### src/rtl/img_pkg.sv
// Shared image geometry, pixel type and FSM state encoding for the window fetcher.
package img_pkg;

    localparam int unsigned IMG_W  = 800;
    localparam int unsigned IMG_H  = 600;
    localparam int unsigned STRIDE = IMG_W + 2;
    localparam int unsigned AW     = 19;
    localparam int unsigned OW     = 19;

    typedef logic [7:0] pix_t;

    typedef enum logic [1:0] {
        IDLE  = 2'd0,
        FETCH = 2'd1,
        DRAIN = 2'd2
    } state_e;

endpackage

### src/rtl/win_addr_gen.sv
// Raster position tracker: holds the window base pointer and column/row counters and
// derives the nine 3x3 neighbourhood addresses from them with constant offsets.
module win_addr_gen
    import img_pkg::*;
#(
    parameter int unsigned IMG_W = img_pkg::IMG_W,
    parameter int unsigned IMG_H = img_pkg::IMG_H,
    parameter int unsigned AW    = img_pkg::AW
) (
    input  logic          clk,
    input  logic          rst_n,
    input  logic          init,
    input  logic          advance,
    output logic [AW-1:0] addr [9],
    output logic          is_last
);

    localparam int unsigned RowPitch = IMG_W + 2;
    localparam int unsigned CW       = $clog2(IMG_W + 1);
    localparam int unsigned RW       = $clog2(IMG_H + 1);
    localparam logic [CW-1:0] ColLast = CW'(IMG_W);
    localparam logic [RW-1:0] RowLast = RW'(IMG_H);

    logic [AW-1:0] base_q, base_d;
    logic [CW-1:0] col_q, col_d;
    logic [RW-1:0] row_q, row_d;

    // Offsets are elaboration-time constants, so each address is a single adder.
    always_comb begin
        for (int r = 0; r < 3; r++) begin
            for (int c = 0; c < 3; c++) begin
                addr[3*r+c] = base_q + AW'(r * RowPitch + c);
            end
        end
    end

    assign is_last = (row_q == RowLast) && (col_q == ColLast);

    always_comb begin
        base_d = base_q;
        col_d  = col_q;
        row_d  = row_q;
        if (init) begin
            base_d = '0;
            col_d  = CW'(1);
            row_d  = RW'(1);
        end else if (advance) begin
            if (col_q != ColLast) begin
                base_d = base_q + AW'(1);
                col_d  = col_q + CW'(1);
            end else begin
                // Skip the right border of this row and the left border of the next.
                base_d = base_q + AW'(3);
                col_d  = CW'(1);
                row_d  = row_q + RW'(1);
            end
        end
    end

    always_ff @(posedge clk or negedge rst_n) begin
        if (!rst_n) begin
            base_q <= '0;
            col_q  <= CW'(1);
            row_q  <= RW'(1);
        end else begin
            base_q <= base_d;
            col_q  <= col_d;
            row_q  <= row_d;
        end
    end

endmodule

### src/rtl/window_fetch.sv
// Frame raster scanner: drives 3x3 window addresses into a combinational image memory,
// registers the returned bytes and offers one window per cycle over valid/ready.
module window_fetch
    import img_pkg::*;
#(
    parameter int unsigned IMG_W = img_pkg::IMG_W,
    parameter int unsigned IMG_H = img_pkg::IMG_H,
    parameter int unsigned AW    = img_pkg::AW,
    parameter int unsigned OW    = img_pkg::OW
) (
    input  logic          clk,
    input  logic          rst_n,
    input  logic          start,
    output logic [AW-1:0] a0, a1, a2, a3, a4, a5, a6, a7, a8,
    input  pix_t          v0, v1, v2, v3, v4, v5, v6, v7, v8,
    output pix_t          win_p0, win_p1, win_p2, win_p3, win_p4, win_p5, win_p6, win_p7,
    output pix_t          win_p8,
    output logic [OW-1:0] win_idx,
    output logic          win_last,
    output logic          win_valid,
    input  logic          win_ready,
    output logic          busy,
    output logic          done
);

    state_e        state_q, state_d;
    pix_t          win_p_q [9];
    pix_t          win_p_d [9];
    pix_t          v_arr [9];
    logic [OW-1:0] win_idx_q, win_idx_d, idx_q, idx_d;
    logic          win_last_q, win_last_d, win_valid_q, win_valid_d;
    logic          busy_q, busy_d, done_q, done_d;
    logic          ag_init, ag_adv, ag_last, load;
    logic [AW-1:0] addr [9];

    win_addr_gen #(
        .IMG_W (IMG_W),
        .IMG_H (IMG_H),
        .AW    (AW)
    ) u_addr_gen (
        .clk     (clk),
        .rst_n   (rst_n),
        .init    (ag_init),
        .advance (ag_adv),
        .addr    (addr),
        .is_last (ag_last)
    );

    assign {a0, a1, a2, a3, a4, a5, a6, a7, a8} =
        {addr[0], addr[1], addr[2], addr[3], addr[4], addr[5], addr[6], addr[7], addr[8]};
    assign {v_arr[0], v_arr[1], v_arr[2], v_arr[3], v_arr[4], v_arr[5], v_arr[6], v_arr[7],
            v_arr[8]} = {v0, v1, v2, v3, v4, v5, v6, v7, v8};
    assign {win_p0, win_p1, win_p2, win_p3, win_p4, win_p5, win_p6, win_p7, win_p8} =
        {win_p_q[0], win_p_q[1], win_p_q[2], win_p_q[3], win_p_q[4], win_p_q[5], win_p_q[6],
         win_p_q[7], win_p_q[8]};

    assign win_idx   = win_idx_q;
    assign win_last  = win_last_q;
    assign win_valid = win_valid_q;
    assign busy      = busy_q;
    assign done      = done_q;

    // Refill whenever the output register is empty or is being drained this cycle.
    assign load = (state_q == FETCH) && (!win_valid_q || win_ready);

    always_comb begin
        state_d     = state_q;
        win_p_d     = win_p_q;
        win_idx_d   = win_idx_q;
        idx_d       = idx_q;
        win_last_d  = win_last_q;
        win_valid_d = win_valid_q;
        busy_d      = busy_q;
        done_d      = 1'b0;
        ag_init     = 1'b0;
        ag_adv      = 1'b0;
        unique case (state_q)
            IDLE: begin
                if (start) begin
                    ag_init = 1'b1;
                    idx_d   = '0;
                    busy_d  = 1'b1;
                    state_d = FETCH;
                end
            end
            FETCH: begin
                if (load) begin
                    win_p_d     = v_arr;
                    win_idx_d   = idx_q;
                    win_valid_d = 1'b1;
                    win_last_d  = ag_last;
                    idx_d       = idx_q + OW'(1);
                    if (ag_last) state_d = DRAIN;
                    else         ag_adv  = 1'b1;
                end
            end
            DRAIN: begin
                if (win_valid_q && win_ready) begin
                    win_valid_d = 1'b0;
                    win_last_d  = 1'b0;
                    busy_d      = 1'b0;
                    done_d      = 1'b1;
                    state_d     = IDLE;
                end
            end
            default: state_d = IDLE;
        endcase
    end

    always_ff @(posedge clk or negedge rst_n) begin
        if (!rst_n) begin
            state_q     <= IDLE;
            win_p_q     <= '{default: '0};
            win_idx_q   <= '0;
            idx_q       <= '0;
            win_last_q  <= 1'b0;
            win_valid_q <= 1'b0;
            busy_q      <= 1'b0;
            done_q      <= 1'b0;
        end else begin
            state_q     <= state_d;
            win_p_q     <= win_p_d;
            win_idx_q   <= win_idx_d;
            idx_q       <= idx_d;
            win_last_q  <= win_last_d;
            win_valid_q <= win_valid_d;
            busy_q      <= busy_d;
            done_q      <= done_d;
        end
    end

endmodule

### config.mk
export PLATFORM = asap7
export DESIGN_NAME = window_fetch
export DESIGN_NICKNAME = d
export VERILOG_FILES = /design/src/rtl/img_pkg.sv /design/src/rtl/win_addr_gen.sv /design/src/rtl/window_fetch.sv
export SDC_FILE = /design/constraint.sdc
export NUM_CORES = 1
export LEC_CHECK = 0
export BUFFER_PORTS_ARGS = -buffer_cell BUFx4_ASAP7_75t_R
export CORE_MARGIN = 1
export CORE_UTILIZATION = 58
export CORNER = TC
export DETAILED_ROUTE_END_ITERATION = 10
export HOLD_SLACK_MARGIN = 10.0
export PLACE_DENSITY_LB_ADDON = 0.25
export SKIP_LAST_GASP = 1
export SLEW_MARGIN = 20
export SYNTH_ARGS = -nofsm -noshare
export SYNTH_HDL_FRONTEND = slang
export SYNTH_SLANG_ARGS = --single-unit
### constraint.sdc
# times in ps, capacitances in fF
create_clock -name clk -period 500 [get_ports clk]
set_input_delay 50 -clock clk [delete_from_list [all_inputs] [get_ports clk]]
set_output_delay 50 -clock clk [all_outputs]
set_load 0.5 [all_outputs]
# Word-level counts from Yosys, hierarchy flattened
# Cells that the tools add are included.
[totals]
register_bits = 155
latchBits = 0
ramBits = 0
mem_bits_ro = 0
in_bits = 76
out_inout_bits = 266
wordCells = 88
n_memories = 0
[classes]
add_sub_neg = 12
mul = 0
div = 0
magnitude_cmp = 0
n_eq_ne = 10
shift = 0
mux = 31
bitwise = 0
n_reduce_logical = 16
[ops]
columns = ["op", "n"]
rows = [
  ["$mux W19", 5],
  ["$mux W10", 6],
  ["$add A19 B10 Y19 const B", 3],
  ["$add A19 B11 Y19 const B", 3],
  ["$add A19 B1 Y19 const B", 2],
  ["$add A19 B2 Y19 const B", 2],
  ["$pmux W19 S2", 1],
  ["$add A10 B1 Y10 const B", 2],
  ["$eq A10 B10 Y1 const B", 2],
  ["$mux W1", 11],
  ["$ne A10 B10 Y1 const B", 1],
  ["$ne A2 B2 Y1 const B", 5],
  ["$reduce_and A3 Y1", 3],
  ["$mux W2", 4],
  ["$reduce_bool A2 Y1", 4],
  ["$pmux W1 S2", 3],
  ["$pmux W2 S3", 1],
  ["$reduce_and A2 Y1", 2],
  ["$reduce_and A4 Y1", 1],
  ["$logic_and A1 B1 Y1", 3],
  ["$eq A2 B1 Y1 const B", 1],
  ["$eq A2 B2 Y1 const B", 1],
  ["$logic_not A2 Y1", 1],
  ["$logic_not A1 Y1", 1],
  ["$logic_or A1 B1 Y1", 1],
]

# Longest topological paths before layout
# Gate-level depths: netlist (run 1).
[logic_depth]
word_depth = 7
depth_mapped = 9
mapped_depth_nobuf = 6

# Modules after synthesis
# A second synthesis (run 1) with hierarchy kept.
[unflattened]
hier_cells = 1091
area_unflattened_um2 = 146.544
[modules_own_cells]
columns = ["module", "n_inst", "cells_per_inst", "area_per_inst_um2", "seq_area_each_um2"]
rows = [
  ["window_fetch", 1, 526, 77.551, 43.973],
  ["win_addr_gen", 1, 565, 68.993, 14.784],
]

# Worst setup path after synthesis (run 1)
# Ideal clock, no wire load.
[synth_timing]
path_type = "register -> output"
start = "register u_addr_gen.base_q[2]"
end = "output port a3[18]"
arrival_time_ps = 323.5
required_time_ps = 450.0
slack_ps = 126.5
stages_incl_launch_ff = 8
path_buffers = 1
cell_sequence = "DFFASRHQNx1 OR4x1 BUFx2 AO21x1 AND3x1 OR4x1 OR3x1 XNOR2x2"
[synth_between]
elab_chain_len = 1
[synth_rtl]
columns = ["element", "line", "text"]
rows = [
  ["from (decl)", "win_addr_gen.sv:24", "logic [AW-1:0] base_q, base_d;"],
  ["from (signal assigned)", "win_addr_gen.sv:66", "base_q <= base_d;"],
  ["$add A19 B10 Y19", "win_addr_gen.sv:32", "addr[3*r+c] = base_q + AW'(r * RowPitch + c);"],
  ["to (decl)", "window_fetch.sv:14", "output logic [AW-1:0] a0, a1, a2, a3, a4, a5, a6, a7, a8,"],
]
# No other way between the ends.

# Final worst setup path (run 1)
[layout_timing]
start = "register u_addr_gen.base_q[1]"
end = "output port a3[17]"
# Same word-level chain as after synthesis.

==> flow_summary.ini, run 1 <==
[run_status]
outcome = finished, final reports clean

[timing]
tightest_slew_ps = 268
fin_crit_sh_pct = 99.1
slew_viol_final = 0
rsz0062_at_grt = yes
fmax_mhz = 2020
setup_violations = 0
holdWs_ps = 18.1
clock_skew_ps = 6.79
layout_setup_ws_ps = 4.53
layout_min_cycle_time_ps = 495
hold_violations = 0
slew-limit-headroom_pct = 16.1

[die]
design.core.area_um2 = 248
design.portCount = 342
num_rows = 58
dieWidth_um = 17.9
start_util_pct = 58.9
fp.dieH_um = 17.9
die_area_um2 = 319

[route]
drtAntennaViolNets = 0
drc = 0
wire_per_inst_um = 2.29
drt_first_pass_iters = 4
post_drt_via_cell_ratio = 7.14
dr_total_vias = 12600
first_iter_violations = 348
wirelength_um = 4040

[global_routing]
gr-total-overflow = 0
grt_pass1_wl_um = 5950
grt_use_total_pct = 14.5
grt_start_max_net_pins = 119
first_global_vias = 11000

[worst_setup_path]
critPathSlowestCell = DFFASRHQNx1
critPathMaxFanout = 8
worstSetupStartpoint = u_addr_gen.base_q[1]
reg2reg_from = u_addr_gen.col_q[0]
crit_path_start_kind = register
end_kind = primary output
critPathMaxStageDelay_ps = 78
worstPathCellList = OR4x2 > AO21x1 > AND3x2 > OR4x1 > NOR2x1 > XNOR2x2 > BUFx4
cp_data_required_time_ps = 450
worstPathArrival_ps = 445
timing_worst_setup_path_type = register to primary output

[clock_network]
htreeDepth = 4
clk_pin_slew_ps = 19
cts_tree = built
numCtsBuffers = 17
cts_sinks = 155
clockBufferDepth = 2
clock_latency_ps = 86
root_buffer = BUFx4

[yosys]
synth_top_area_cell = DFFASRHQNx1
ys_warn_count = 1
synth_flop_cell = DFFASRHQNx1
avgSynthCellArea_um2 = 0.133
ys_ff_latch = 155
syn-instance-count = 1101
async_flop_share_pct = 100
ys_types = 36
ys_seq_area_share_pct = 40.3
synthesis.area_um2 = 146
synth_top_area_share_pct = 40.3
synthTopCellsByArea = DFFASRHQNx1, XNOR2x2, AND2x2

[layout]
layout_common_cells = BUFx4, DFFASRHQNx1, TIEHIx1
final-instance-count-excl-fill = 1760
antenna_cells = 0
fin_util_pct = 80.2
regArea_um2 = 58.8
multi_input_area_um2 = 74.1
layout_commonest_cell = BUFx4
fill_cells = 1095
area_delta_synth_final_pct = 36.2
fin_nets = 1707
drive_gt1_share_pct = 49.1

[flow_run]
drv_cap = 0

[pwr]
p_leak_nw = 186
ir_drop_uv = 3550
total_power_mw = 1.42
p_per_area_nw_per_um2 = 7140

[placed_design]
dp.cells = 1643
dp_slack_ps = 71.3
place.gp.congestion = 0.571
port_buffers = 341
hpwl_um = 2890

[hold_path]
min_path_type = input pin to asynchronous set/reset pin
## Yosys cell counts, drive strengths merged (2+ instances only)
library cell	count
NAND2	41
INV	144
AO32	9
XOR2	10
NOR3	3
AND4	3
DFFASRHQN	155
AOI21	8
AND3	36
AND5	3
OR3	57
OR2	35
OAI21	41
AO21	115
OR4	21
OA21	43
BUF	91
AND2	130
AO22	6
OAI22	2
XNOR2	90
OR5	10
OA211	11
NOR2	29
## power by group
part / internal (mW) / switching [mW] / total, mW
clock: 0.160 / 0.169 / 0.329
combinational: 0.386 / 0.260 / 0.647
sequential: 0.393 / 0.0497 / 0.442
## timing repair
action                                  in CTS  in global routing
hold buffers                                67                  9
endpoints found under the hold margin      126                 15
resized for setup                            1                  3
endpoints found under the setup margin      12                  7
setup buffers                                7                  2
pin swaps                                    0                  1
## per-layer routing
layer	up-vias	routed length, um	global-route usage (%)
M7	-	0	0
M6	0	0	0
M5	0	151	3.57
M4	212	641	4.97
M3	1261	2020	29.3
M2	6644	1230	33.3
M1	4448	-	-
## stage by stage
stage	setup TNS [ps]	instance area, um^2
after CTS	0	198
after global routing	-1.38	199
after global placement	0	186
final	0	199
after detailed placement	0	186
after floorplan	0	153
## cells by family (layout without fill, tap and decap cells)
kind of cell / Yosys count / after routing / share of synthesized area, %
xor gates and xnor gates: 100 / 100 / 11.0
other: 1 / 155 / 0.0300
DFF: 155 / 155 / 40.3
buffers and inverters: 235 / 624 / 8.95
and+or+nand+nor: 369 / 369 / 22.8
AOI/OAI and AO/OA: 240 / 240 / 16.8
adders and majority gates: 1 / 1 / 0.0899
## worst paths after layout
| path | to | slack [ps] | cells after the start |
|---|---|---|---|
| worst max-delay path | a3[17] | 5 | 7 |
| worst max register to register | u_addr_gen.row_q[7] | 113 | 6 |
| worst min register to register | busy | 58 | 1 |
| worst min-delay path | win_idx[2] | 18 | 3 |
| max in group asynchronous | win_p8[1] | 324 | 4 |
| min in group clk | win_p0[6] | 24 | 4 |
## state kept, by name, summed over array words and instances (netlist names), 10 cells and up
register and flops:
u_addr_gen.row_q 10, idx_q 19, u_addr_gen.base_q 19, win_idx 19, u_addr_gen.col_q 10
## worst max-delay path: cells and delay by family, from the launching register on
| kind | cells | cell delay (ps) |
|---|---|---|
| AOI/OAI and AO/OA | 1 | 35 |
| xor gates and xnor gates | 1 | 38 |
| buffers and inverters | 1 | 26 |
| DFF | 1 | 78 |
| and+or+nand+nor | 4 | 179 |
## area by class of cell
class                   instances  area share [%]
clock inverters                14            1.36
repair buffers                448            21.8
inverters                     144            3.18
clock buffers                  18            1.73
multi-input cells             710            37.3
flip-flops and latches        155            29.6
tie cells                     155            3.41
well taps                     116            1.70
(Power assumes the default switching activity.)
==> run 2, diff against run 1 <==
- ABC_AREA: default -> 1
- CORE_UTILIZATION: 58 -> 59
- GPL_TIMING_DRIVEN: default -> 0
==> run 2 against run 1 <==
Against the previous run:
- sequential share of layout area decreased by 2.9 points
- routed wire length increased by 10%
- non-clock buffer count increased by 55
- utilization increased by 0.68 points
- clock skew decreased by 0.36 ps
- global-route usage increased by 1.0 points
- die area increased by 8.5%
- critical path type unchanged
- cell area increased by 11%
- critical path depth increased by 1
- hold slack got worse by 3.9 ps
- critical endpoint is now a7[15]
==> flow_summary.ini, run 2 <==
[layout]
area_delta_synth_final_pct = 35.4
layout_common_cells = BUFx4, INVx1, DFFASRHQNx1, TIEHIx1, BUFx2
fin_nets = 1935
layout_commonest_cell = BUFx4
antenna_cells = 0
drive_gt1_share_pct = 39.5
final-instance-count-excl-fill = 1994

[die]
die_area_um2 = 346
dieWidth_um = 18.6
start_util_pct = 59.8
num_rows = 61
design.portCount = 342
design.core.area_um2 = 272
fp.dieH_um = 18.6

[worst_setup_path]
worstSetupStartpoint = u_addr_gen.base_q[0]
end_kind = primary output
reg2reg_from = u_addr_gen.base_q[0]
timing_worst_setup_path_type = register to primary output
crit_path_start_kind = register
critPathMaxFanout = 14
worst-path-buf-inv = 2
r2r_cells = 9
cp_top_family = simple AND/OR/NAND/NOR gates
worstPathCellList = INVx2 > AO21x2 > AND2x4 > NAND2x1 > NAND2x2 > AND2x2 > XOR2x2 > BUFx4
rrSetupSlack_ps = 166
critPathCapture = a7[15]
cp_data_required_time_ps = 450
rr_endpoint = u_addr_gen.base_q[11]
cp.depth = 8
critPathSlowestCell = DFFASRHQNx1
critPathMaxStageDelay_ps = 87
worstPathArrival_ps = 424

[timing]
fin_crit_sh_pct = 94.8
setup_violations = 0
clock_skew_ps = 6.43
rsz0062_at_grt = no
holdWs_ps = 14.1
slew-limit-headroom_pct = 50.8
layout_setup_ws_ps = 26.2
hold_violations = 0
tightest_slew_ps = 157
timing.setup.tns_ps = 0
fmax_mhz = 2110
layout_min_cycle_time_ps = 474
slew_viol_final = 0

[pwr]
p_per_area_nw_per_um2 = 2670
p_leak_nw = 238
ir_drop_uv = 4310

[global_routing]
gr-total-overflow = 0
grt_use_total_pct = 15.5
grt_start_max_net_pins = 67
grt_pass1_wl_um = 6850
first_global_vias = 12700

[yosys]
async_flop_share_pct = 100
ys_types = 35
synth_flop_cell = DFFASRHQNx1
ys_ff_latch = 155
ys_warn_count = 1
ys_seq_area_share_pct = 36.1
synthTopCellsByCount = INVx1, DFFASRHQNx1, AO21x1
synthTopCellsByArea = DFFASRHQNx1, XOR2x2, AO21x1
syn-instance-count = 1266
synthesis.area_um2 = 163
synth_top_area_share_pct = 36.1
synth_top_area_cell = DFFASRHQNx1
synth_most_common_cell = INVx1
avgSynthCellArea_um2 = 0.128

[route]
first_iter_violations = 268
dr_total_vias = 13700
drtAntennaViolNets = 0
drt_first_pass_iters = 4
wire_per_inst_um = 2.24
wirelength_um = 4460
post_drt_via_cell_ratio = 6.87
drc = 0

[clock_network]
clock_latency_ps = 86
root_buffer = BUFx4
cts-resized-gates = 0
clk_pin_slew_ps = 18
numCtsBuffers = 17
cts_sinks = 155
htreeDepth = 4
clockBufferDepth = 2
cts_tree = built

[placed_design]
dp.cells = 1885
place.gp.congestion = 0.602
hpwl_um = 3360
port_buffers = 341
dp_slack_ps = 122

[hold_path]
min_path_type = input pin to register

[run_status]
outcome = finished, final reports clean

[flow_run]
drv_cap = 0
==> run 2: cell types whose count changed after synthesis, moves of 47 or more <==
cell     change
AND2x2      -70
NAND2x1     +61
XNOR2x2     -89
OR3x1       -47
XOR2x2      +71
NOR2x1      +92
AND3x1      +59
==> run 2: cell type report <==
type | instances | area, um^2
sequential | 155 | 58.8
buffer | 83 | 6.94
fill | 1179 | 52.0
tie | 155 | 6.78
tap | 122 | 3.56
multi-input combinational | 835 | 88.3
timing repair buffer | 420 | 41.3
inverter | 192 | 8.65
clock buffer | 19 | 3.75
clock inverter | 13 | 2.13
==> run 2: cells by family (layout without fill, tap and decap cells) <==
family,Yosys count,after routing,share of synthesized area [%]
simple gates,456,456,27.2
compound gates,296,296,18.9
flops,155,155,36.1
xor+xnor,83,83,8.20
buf+inv,275,727,9.58
other cells,1,155,0.0269
==> run 2: what timing repair did <==
action	4_1_cts	5_1_grt
hold buffers	77	0
setup buffers	0	0
hold endpoints to repair	133	0
==> run 2: metal layers <==
layer / up-vias / routed length [um] / track usage (%)
M7: - / 0 / 0
M6: 0 / 0 / 0
M5: 0 / 132 / 3.33
M4: 167 / 734 / 6.04
M3: 1227 / 2200 / 32.2
M2: 7286 / 1390 / 34.4
M1: 5017 / - / -
==> run 2: per-stage QoR <==
step                power [mW]  cell area [um^2]  utilization, %
floorplan                0.227               169               -
global placement         0.251               208            76.3
detailed placement       0.253               209            76.7
CTS                      0.588               220            80.9
global route             0.604               220            80.9
finish                   0.588               220            80.9
==> run 2: worst min path at each step <==
stage / cells past startpoint / slack, ps / startpoint / endpoint
CTS: 4 / 12 / win_ready / state_q[1]
floorplan: 0 / 23 / rst_n / u_addr_gen.col_q[0]
global placement: 1 / 58 / win_idx[0] / win_idx[0]
detailed placement: 1 / 52 / rst_n / win_p4[7]
finish: 4 / 14 / win_ready / state_q[1]
global route: 4 / 10 / win_ready / state_q[1]
==> run 2: report_power, final <==
part	internal (mW)	switching, mW	leakage (nW)
Combinational	0.0236	0.0227	208
Sequential	0.213	0.0000716	23.1
Clock	0.170	0.159	7.15
Total	0.406	0.181	238
==> run 2: worst reg2reg max path, stage delays in order, from the launching register on <==
cell and delay, ps:
DFFASRHQNx1 87, BUFx2 52, AOI21x1 27, NAND2x1 28, NOR2x1 35, NAND2x1 29, NAND2x1 14, AOI21x1 16
OAI21x1 13, NAND2x1 11
==> run 3, diff against run 2 <==
- CELL_PAD_IN_SITES_DETAIL_PLACEMENT: default -> 1
- CELL_PAD_IN_SITES_GLOBAL_PLACEMENT: default -> 1
- CORE_UTILIZATION: 59 -> 45
==> run 3 against run 2 <==
Against the previous run:
- fmax decreased by 0.81%
- clock skew increased by 0.58 ps
- hold slack improved by 3.2 ps
- count of clock-buffer cells in the layout increased by 6
- global-route usage decreased by 1.7 points
- sequential power about the same
- register-to-register slack got worse by 4 ps
- largest cell class unchanged
- highest routed layer unchanged
==> flow_summary.ini, run 3 (synthesis results as in run 2) <==
[placed_design]
hpwl_um = 3650
dp.cells = 1903
placed_cell_area_um2 = 209
port_buffers = 341
place.gp.congestion = 0.584

[global_routing]
grt_use_total_pct = 13.8
grt_pass1_wl_um = 7650
grt_start_max_net_pins = 66
first_global_vias = 13300
gr-total-overflow = 0

[worst_setup_path]
crit_path_start_kind = register
worstPathArrival_ps = 428
rr_endpoint = u_addr_gen.base_q[11]
end_kind = primary output
r2r_cells = 9
rrSetupSlack_ps = 162
cp_data_required_time_ps = 450
reg2reg_from = u_addr_gen.base_q[0]
critPathMaxFanout = 14
timing_worst_setup_path_type = register to primary output

[layout]
layout_common_cells = BUFx4, INVx1, DFFASRHQNx1, TIEHIx1, BUFx2
layout_commonest_cell = BUFx4
multi_input_area_um2 = 88.3
regArea_um2 = 58.8
antenna_cells = 0
area_delta_synth_final_pct = 35.3
fin_nets = 1935
final-instance-count-excl-fill = 2012
fill_cells = 2782
drive_gt1_share_pct = 39.5
fin_area_um2 = 220

[die]
design.core.area_um2 = 358
dieWidth_um = 21.0
fp.dieH_um = 21.0
num_rows = 70
die_area_um2 = 441
start_util_pct = 45.4
design.portCount = 342

[clock_network]
cts_tree = built
clock_latency_ps = 86
htreeDepth = 4
root_buffer = BUFx4
numCtsBuffers = 17
clockBufferDepth = 2
clk_pin_slew_ps = 18
cts_sinks = 155

[hold_path]
min_to = state_q[1]
min_path_type = input pin to register
hold_start = win_ready
hold_depth = 4

[timing]
fmax_mhz = 2090
timing.setup.tns_ps = 0
setup_violations = 0
clock_skew_ps = 7.01
hold_violations = 0
tightest_slew_ps = 214
fin_crit_sh_pct = 95.5
slew_viol_final = 0
rsz0062_at_grt = no
layout_min_cycle_time_ps = 478
holdWs_ps = 17.3
slew-limit-headroom_pct = 33.1

[route]
dr_total_vias = 13900
post_drt_via_cell_ratio = 6.89
first_iter_violations = 247
drt_first_pass_iters = 3
drtAntennaViolNets = 0
wire_per_inst_um = 2.49
wirelength_um = 5020
drc = 0

[flow_run]
drv_cap = 0

[pwr]
p_leak_nw = 238
p_per_area_nw_per_um2 = 2740
ir_drop_uv = 1970

[run_status]
outcome = finished, final reports clean
run 3: worst max path at each step:
stage,start,endpoint
floorplan,u_addr_gen.base_q[0],a7[13]
global route,u_addr_gen.base_q[0],a7[13]
global placement,u_addr_gen.base_q[0],a7[13]
finish,u_addr_gen.base_q[0],a7[13]
CTS,u_addr_gen.base_q[0],a7[13]
detailed placement,u_addr_gen.base_q[0],a7[13]
run 3: power breakdown:
group	switching, mW	internal, mW	leakage [nW]	total [mW]
Clock	0.148	0.194	7.50	0.342
Sequential	0.0000674	0.213	23.1	0.213
Combinational	0.0232	0.0236	208	0.0469
Total	0.171	0.431	238	0.602
run 3: per-stage QoR:
step           util, %  power [mW]  setup slack (ps)
2_1_floorplan        -       0.227               178
3_3_place_gp      58.1       0.251               118
3_5_place_dp      58.4       0.253               116
4_1_cts           61.4       0.602              22.1
5_1_grt           61.4       0.617              4.97
6_report          61.4       0.602              22.3
run 3: critical path, stage by stage (launching register included):
cell and delay [ps]:
DFFASRHQNx1 87, INVx2 49, AO21x2 46, AND2x4 25, NAND2x1 22, NAND2x2 22
AND2x2 29, XOR2x2 33, BUFx4 23
run 3: layout make-up:
cell class              count  share of cell area (%)
multi-input cells         835                    40.1
flip-flops and latches    155                    26.7
repair buffers            420                    18.8
inverters                 192                    3.93
plain buffers              83                    3.15
tie cells                 155                    3.08
clock buffers              25                    2.10
well taps                 140                    1.86
clock inverters             7                   0.292
run 3: layer usage:
layer | vias to the layer above | GRT usage (%) | routed length [um]
M1 | 5017 | - | -
M2 | 7725 | 30.6 | 1720
M3 | 970 | 29.1 | 2520
M4 | 160 | 4.85 | 641
M5 | 0 | 2.68 | 131
M6 | 0 | 0 | 0
M7 | - | 0 | 0
run 3: repair_timing:
action	in CTS	in global routing
hold buffers	77	0
hold endpoints to repair	115	0
setup buffers	0	0
setup endpoints to repair	0	0
gates resized for setup	0	0
